$ cat src/rtl/grn_ctrl_pkg.sv
// Shared types and default sizes for the GRN attractor sequencer.
// Provides the FSM state encoding and default parameter values.
package grn_ctrl_pkg;

    localparam int NODES_DEF     = 8;
    localparam int STEP_W_DEF    = 16;
    localparam int MAX_STEPS_DEF = 1000;

    typedef enum logic [2:0] {
        ST_IDLE,
        ST_LOAD,
        ST_STEP,
        ST_CHECK,
        ST_OUT,
        ST_NEXT
    } state_t;

endpackage

$ cat src/rtl/grn_init_gen.sv
// Initial-state generator: holds the current and last initial state of a sweep.
// Ports: clk, rst, load (capture cfg), advance (cur+1), cfg_first/cfg_last in;
//        cur, empty (cfg_first > cfg_last), at_last (cur == last) out.
module grn_init_gen
    import grn_ctrl_pkg::*;
#(
    parameter int NODES = NODES_DEF
) (
    input  logic             clk,
    input  logic             rst,
    input  logic             load,
    input  logic             advance,
    input  logic [NODES-1:0] cfg_first,
    input  logic [NODES-1:0] cfg_last,
    output logic [NODES-1:0] cur,
    output logic             empty,
    output logic             at_last
);

    logic [NODES-1:0] last;

    always_ff @(posedge clk) begin
        if (rst) begin
            cur  <= '0;
            last <= '0;
        end else if (load) begin
            cur  <= cfg_first;
            last <= cfg_last;
        end else if (advance) begin
            cur  <= cur + 1'b1;
        end
    end

    // Evaluated on the live cfg inputs, so it is valid in the capture cycle.
    assign empty   = cfg_first > cfg_last;
    // Tested before any increment, so last = all-ones ends the sweep cleanly.
    assign at_last = cur == last;

endmodule

$ cat src/rtl/grn_attractor_ctrl.sv
// Sweeps initial states through a dual-stream GRN node bank using Floyd
// tortoise/hare stepping and reports one result record per initial state.
// Ports: clk, rst, start, cfg_first, cfg_last, st_s0, st_s1, res_ready in;
//        reset_nos, start_s0, start_s1, init_state, res_valid, res_init,
//        res_steps, res_timeout, busy, done out.
module grn_attractor_ctrl
    import grn_ctrl_pkg::*;
#(
    parameter int NODES     = NODES_DEF,
    parameter int STEP_W    = STEP_W_DEF,
    parameter int MAX_STEPS = MAX_STEPS_DEF
) (
    input  logic              clk,
    input  logic              rst,
    input  logic              start,
    input  logic [NODES-1:0]  cfg_first,
    input  logic [NODES-1:0]  cfg_last,
    input  logic [NODES-1:0]  st_s0,
    input  logic [NODES-1:0]  st_s1,
    output logic              reset_nos,
    output logic              start_s0,
    output logic              start_s1,
    output logic [NODES-1:0]  init_state,
    output logic              res_valid,
    input  logic              res_ready,
    output logic [NODES-1:0]  res_init,
    output logic [STEP_W-1:0] res_steps,
    output logic              res_timeout,
    output logic              busy,
    output logic              done
);

    localparam logic [STEP_W-1:0] STEP_MAX = STEP_W'(MAX_STEPS);

    state_t            state;
    state_t            nxt;
    logic [STEP_W-1:0] steps;
    logic              timeout_q;
    logic              done_q;

    logic              load;
    logic              advance;
    logic [NODES-1:0]  cur;
    logic              empty;
    logic              at_last;

    logic              hit;
    logic              lim;

    grn_init_gen #(
        .NODES(NODES)
    ) u_init (
        .clk      (clk),
        .rst      (rst),
        .load     (load),
        .advance  (advance),
        .cfg_first(cfg_first),
        .cfg_last (cfg_last),
        .cur      (cur),
        .empty    (empty),
        .at_last  (at_last)
    );

    // At odd step counts the slow stream may equal the fast one trivially,
    // so a match only counts on even counts.
    assign hit = ~steps[0] && (st_s0 == st_s1);
    assign lim = ~hit && (steps == STEP_MAX);

    always_comb begin
        nxt       = state;
        load      = 1'b0;
        advance   = 1'b0;
        reset_nos = 1'b0;
        start_s0  = 1'b0;
        start_s1  = 1'b0;
        unique case (state)
            ST_IDLE: begin
                if (start) begin
                    load = 1'b1;
                    nxt  = empty ? ST_IDLE : ST_LOAD;
                end
            end
            ST_LOAD: begin
                reset_nos = 1'b1;
                nxt       = ST_STEP;
            end
            ST_STEP: begin
                start_s0 = 1'b1;
                start_s1 = 1'b1;
                nxt      = ST_CHECK;
            end
            ST_CHECK: begin
                unique case (1'b1)
                    hit:     nxt = ST_OUT;
                    lim:     nxt = ST_OUT;
                    default: nxt = ST_STEP;
                endcase
            end
            ST_OUT: begin
                if (res_ready) begin
                    nxt = ST_NEXT;
                end
            end
            ST_NEXT: begin
                if (at_last) begin
                    nxt = ST_IDLE;
                end else begin
                    advance = 1'b1;
                    nxt     = ST_LOAD;
                end
            end
            default: nxt = ST_IDLE;
        endcase
    end

    always_ff @(posedge clk) begin
        if (rst) begin
            state     <= ST_IDLE;
            steps     <= '0;
            timeout_q <= 1'b0;
            done_q    <= 1'b0;
        end else begin
            state  <= nxt;
            // Empty-range sweeps finish straight from IDLE.
            done_q <= (state == ST_IDLE) && start && empty;
            if (state == ST_LOAD) begin
                steps <= '0;
            end
            if (state == ST_STEP) begin
                steps <= steps + 1'b1;
            end
            if (state == ST_CHECK) begin
                timeout_q <= lim;
            end
        end
    end

    assign init_state  = (state == ST_LOAD) ? cur : '0;
    assign res_valid   = state == ST_OUT;
    assign res_init    = res_valid ? cur : '0;
    assign res_steps   = res_valid ? steps : '0;
    assign res_timeout = res_valid && timeout_q;
    assign busy        = state != ST_IDLE;
    assign done        = done_q || ((state == ST_NEXT) && at_last);

endmodule

$ cat config.mk
export PLATFORM = asap7
export DESIGN_NAME = grn_attractor_ctrl
export DESIGN_NICKNAME = d
export VERILOG_FILES = /design/src/rtl/grn_ctrl_pkg.sv /design/src/rtl/grn_init_gen.sv /design/src/rtl/grn_attractor_ctrl.sv
export SDC_FILE = /design/constraint.sdc
export NUM_CORES = 1
export LEC_CHECK = 0
export ABC_CLOCK_PERIOD_IN_PS = 300
export BUFFER_PORTS_ARGS = -buffer_cell BUFx2_ASAP7_75t_R
export CORE_ASPECT_RATIO = 0.7
export CORE_MARGIN = 1
export CORE_UTILIZATION = 50
export CORNER = TC
export DETAILED_ROUTE_END_ITERATION = 12
export PLACE_DENSITY = 0.86
export REMOVE_ABC_BUFFERS = 1
export SLEW_MARGIN = 10
export SYNTH_ARGS = -nofsm -noshare
export SYNTH_HDL_FRONTEND = slang
export SYNTH_SLANG_ARGS = --single-unit
$ cat constraint.sdc
# times in ps, capacitances in fF
create_clock -name clk -period 300 [get_ports clk]
set_input_delay 45 -clock clk [delete_from_list [all_inputs] [get_ports clk]]
set_output_delay 45 -clock clk [all_outputs]
set_load 0.5 [all_outputs]
* Yosys cells after proc, flatten, opt, wreduce, memory -nomap -nowiden *
Index checks and enable logic that the tools add are counted.

word-level totals
  register bits after elaboration = 37
  input bits = 36

cells by class
  $add $sub $neg = 2
  magnitude comparators = 1
  eq/ne operators = 10
  muxes and demuxes = 19
  bitwise operators = 2
  reduce and logical (&&, ||, !) cells = 13

operators with widths
  kind                   number
  $mux 16                3
  $mux 8                 4
  $pmux 3 s6             1
  $add 16x1->16 const B  1
  $eq 16x10->1 const B   1
  $eq 8x8->1             2
  $mux 3                 3
  $add 8x1->8 const B    1
  $gt 8x8->1             1
  $mux 1                 8
  $eq 3x2->1 const B     2
  $eq 3x3->1 const B     2
  $logic_and 1x1->1      6
  $reduce_bool 2->1      2
  $eq 3x1->1 const B     1
  $logic_not 3->1        1
  $reduce_bool 3->1      1
  $ne 2x1->1 const B     1
  $ne 2x2->1 const B     1
  $not 1->1              2
  $reduce_and 2->1       1
  $reduce_or 2->1        1
  $logic_or 1x1->1       1

* Depth between registers and ports, before layout *
  word-level depth = 7
  depth in mapped cells = 8

* Hierarchy *
From an unflattened synthesis, not the netlist that was laid out.

second synthesis, totals
  cell total of the unflattened synthesis = 323
  area total of the unflattened synthesis = 38.593 um^2

by module, submodules not included
  module              times used  cells an instance  area an instance (um^2)  sequential area each (um^2)
  grn_attractor_ctrl  1           202                23.138                   6.124
  grn_init_gen        1           121                15.455                   4.666

* Least setup slack after synthesis *
Ideal clock, no wire load.

  path type = register -> register
  from = register steps[1]
  to = register steps[15]
  library setup time = 21.5 ps
  arrival time = 284.3 ps
  setup slack = -5.8 ps
  stages on the path, launching flop included = 7
  path buffers = 0
  cell sequence = DFFHQNx1 > OR3x2 > OR4x1 > OR3x2 > OR2x2 > OR3x1 > AOI21x1

on the way
  cells in the longest elaborated chain, start to end = 2

RTL lines
  element                 line                       text
  start, declared         grn_attractor_ctrl.sv:37   logic [STEP_W-1:0] steps;
  start signal, assigned  grn_attractor_ctrl.sv:130  steps <= steps + 1'b1;
  $add 16x1->16           grn_attractor_ctrl.sv:130
  $mux 16                 grn_attractor_ctrl.sv:129  if (state == ST_STEP) begin

Every way passes these cells.
A chain may end at the register's enable or synchronous reset.

* Worst setup path in the final report *
  from = register u_init.cur[1]
  to = output done

on the way
  cells in the longest elaborated chain, start to end = 3

RTL lines
  element                 line                       text
  start, declared         grn_init_gen.sv:15         output logic [NODES-1:0] cur,
  start signal, assigned  grn_init_gen.sv:27         cur <= cfg_first;
  start signal, assigned  grn_init_gen.sv:30         cur <= cur + 1'b1;
  $eq 8x8->1              grn_init_gen.sv:37         assign at_last = cur == last;
  $logic_and 1x1->1       grn_attractor_ctrl.sv:144  assign done = done_q || ((state == ST_NEXT) && at_last);
  $logic_or 1x1->1        grn_attractor_ctrl.sv:144
  end, declared           grn_attractor_ctrl.sv:30   output logic done

Every way passes these cells.

==> reports/results.ini <==
[clocking]
cts.sinks = 37
clk_latency_ps = 55
cts_buffers = 5
htreeDepth = 2
cts_root_buf = BUFx4
path_clk_slew_ps = 22
hold_buffers = 0
cts_tree = done
cts_max_path_buffers = 2

[finish]
area_delta_synth_final_pct = 28.51
layout-drive-gt1-share_pct = 48.59
n_antenna_cell = 0
utilization_pct = 66.37
fin_area_sq_um = 51.73
fin_cells = 515
layout.nets = 497

[global_route]
grt_pass1_wl_um = 1563
grt_max_degree = 18
grt_pass1_vias = 3340
grt-ovfl-total = 0
grt_usage_pct = 10.08

[synth]
synth.area.top_cells = DFFHQNx1, NOR2x1, XNOR2x2
async_flop_share_pct = 0
synth_common_cells = NOR2x1, DFFHQNx1, INVx1
synth_cell_types = 32
yosysTopAreaCell = DFFHQNx1
synth_seq_cells = 37
yosys_warnings = 1
synthFlopType = DFFHQNx1
synth-seq-area-share_pct = 26.80
syn-cell-area_sq_um = 40.26
syn_avg_cell_area_sq_um = 0.1163
synth_top_area_share_pct = 26.80
syn_inst = 346
yosysMostFrequentCell = NOR2x1

[timing]
finalSetupViolations = 1
finalSetupTns_ps = -2.530
finalCritPeriodShare_pct = 100.8
fin_ws_ps = -2.530
skew_ps = 2.659
finalHoldViolCount = 0
worst_slew_pin_slew_ps = 95.95
post-route-min-period_ps = 302.5
grt_setup_unrepaired = yes
fmax_mhz = 3305
slew_violations = 0
slew-limit-headroom_pct = 70.01

[place]
io_buffer_count = 74
placedCellCount = 485
gp_congestion = 0.6205
post_dp_cell_area_sq_um = 48.48
post-dp-hpwl_um = 757

[die]
ios = 75
core-area_sq_um = 77.94
rows = 27
die_w_um = 12.72
floorplan.initialDensity_pct = 51.65
dieHeight_um = 9.507
die_area_sq_um = 121.0

[pwr]
p_leak_nw = 51.10
pwr-share-comb_pct = 41.1
switching_share_pct = 32.25
internal-power_uw = 297.0
switching_power_uw = 141.4
powerDensity_nw_per_um2 = 8476
clockPowerShare_pct = 20.0
max-vdd-ir-drop_mv = 3.553
seqPwrFrac_pct = 38.9

[run_status]
run_status = finished, violations left
violations = negative setup slack

[critical_path]
worstSetupPathType = reg -> out
max_stage_delay_ps = 58
critPathRequiredTime_ps = 255
critical_path_buf_inv_count = 2
cp_max_fo = 2
start_kind = flop
cp.arrival_ps = 258
end_kind = output port
slowest_stage = DFFHQNx1
r2r_slack_ps = 3
critical_path.top_delay_family = flip-flops
path_cells = XNOR2x2 -> AND4x1 -> NAND2x1 -> BUFx3 -> OAI21x1 -> BUFx2

[drt]
vias = 3602
routed.top_layer = M5
drtIter0Drc = 121
ant_nets = 0
wl_m3_um = 451
wl_m4_um = 141
dr.pass1.iters = 4
wl_per_cell_um = 1.992
post-route-drc-count = 0
wl_m2_um = 396
routed_via_density = 6.994
finalWirelength_um = 1026

[worst_hold_path]
hp-class = in -> reg

[flow_run]
cap_violations = 0

==> metal layers <==
layer  vias to the layer above  track usage, %
M1                        1397               -
M4                          47           3.002
M2                        1862           24.41
M7                           -               0
M5                           0           2.505
M3                         296           19.01
M6                           0               0
==> registers in the layout (all words and copies together) (netlist names) <==
name         cells
done_q           1
state            3
steps           16
timeout_q        1
u_init.cur       8
u_init.last      8
==> final timing paths <==
check,from,end,cells after the start
worst max-delay path,u_init.cur[1],done,6
worst min-delay path,res_ready,state[1],3
worst max register to register,state[2],u_init.cur[4],6
worst min register to register,timeout_q,timeout_q,2
==> placed cells by master, fill, tap and decap left out, types with 2 or more instances in the layout <==
cell type | Yosys | layout
AO21x1 | 12 | 12
OAI22x1 | 2 | 2
OR2x2 | 7 | 6
XNOR2x2 | 16 | 16
DFFHQNx1 | 37 | 35
MAJx2 | 2 | 2
XOR2x2 | 8 | 8
OAI21x1 | 8 | 8
INVx3 | 0 | 2
AND4x1 | 7 | 7
INVx1 | 35 | 33
OA21x2 | 16 | 16
OR4x1 | 7 | 7
OR3x1 | 23 | 22
OA211x2 | 13 | 13
AOI21x1 | 12 | 12
NAND2x1 | 25 | 24
BUFx2 | 20 | 75
OA22x2 | 3 | 3
AO221x1 | 3 | 3
AND2x2 | 11 | 10
NOR2x1 | 45 | 45
BUFx6f | 1 | 2
BUFx4f | 0 | 3
BUFx4 | 0 | 5
OR3x2 | 2 | 3
AND3x1 | 21 | 21
OR5x1 | 3 | 3
DFFHQNx2 | 0 | 2
BUFx3 | 1 | 51
==> power groups by stage <==
stage | clock, mW | sequential (mW) | combinational (mW)
floorplan | 0 | 0.182 | 0.103
global placement | 0 | 0.177 | 0.151
detailed placement | 0 | 0.178 | 0.153
CTS | 0.0876 | 0.171 | 0.168
global route | 0.0921 | 0.171 | 0.187
finish | 0.0877 | 0.170 | 0.180
==> logic make-up after synthesis <==
kind of cell | Yosys count | synth area share (%)
AND/OR/NAND/NOR | 153 | 34.30
AO/OA/AOI/OAI | 72 | 20.54
buffers and inverters | 58 | 8.149
flip-flops | 37 | 26.80
XOR/XNOR | 24 | 9.562
adder cells (fa/ha/maj) | 2 | 0.6519
==> worst min-delay path: stages <==
cell and delay (ps):
BUFx2 17, OAI21x1 16, AOI21x1 8
==> layout make-up <==
type,count,area [sq um]
clock buffers,7,0.6998
fillers,390,26.21
inverters,36,1.648
multi-input cells,251,26.40
flip-flops and latches,37,10.82
well taps,54,1.575
repair buffers,130,10.59
==> through the flow <==
stage / total power [mW] / hold WS, ps / setup slack, ps
6_report: 0.4385 / 15.76 / -2.530
5_1_grt: 0.4497 / 16.62 / -7.766
4_1_cts: 0.4257 / 15.76 / 0.2802
3_5_place_dp: 0.3306 / 73.69 / 15.16
3_3_place_gp: 0.3284 / 72.52 / 21.41
2_1_floorplan: 0.2853 / 39.71 / -34.35
==> repair_timing <==
item                                    4_1_cts  5_1_grt
endpoints found under the setup margin       29       30
resized for setup                             7        8
setup buffers                                15        6
endpoints found under the hold margin         0        0
gates cloned                                  1        1
pin swaps                                     3        5
Power figures use the tool's default switching activity.
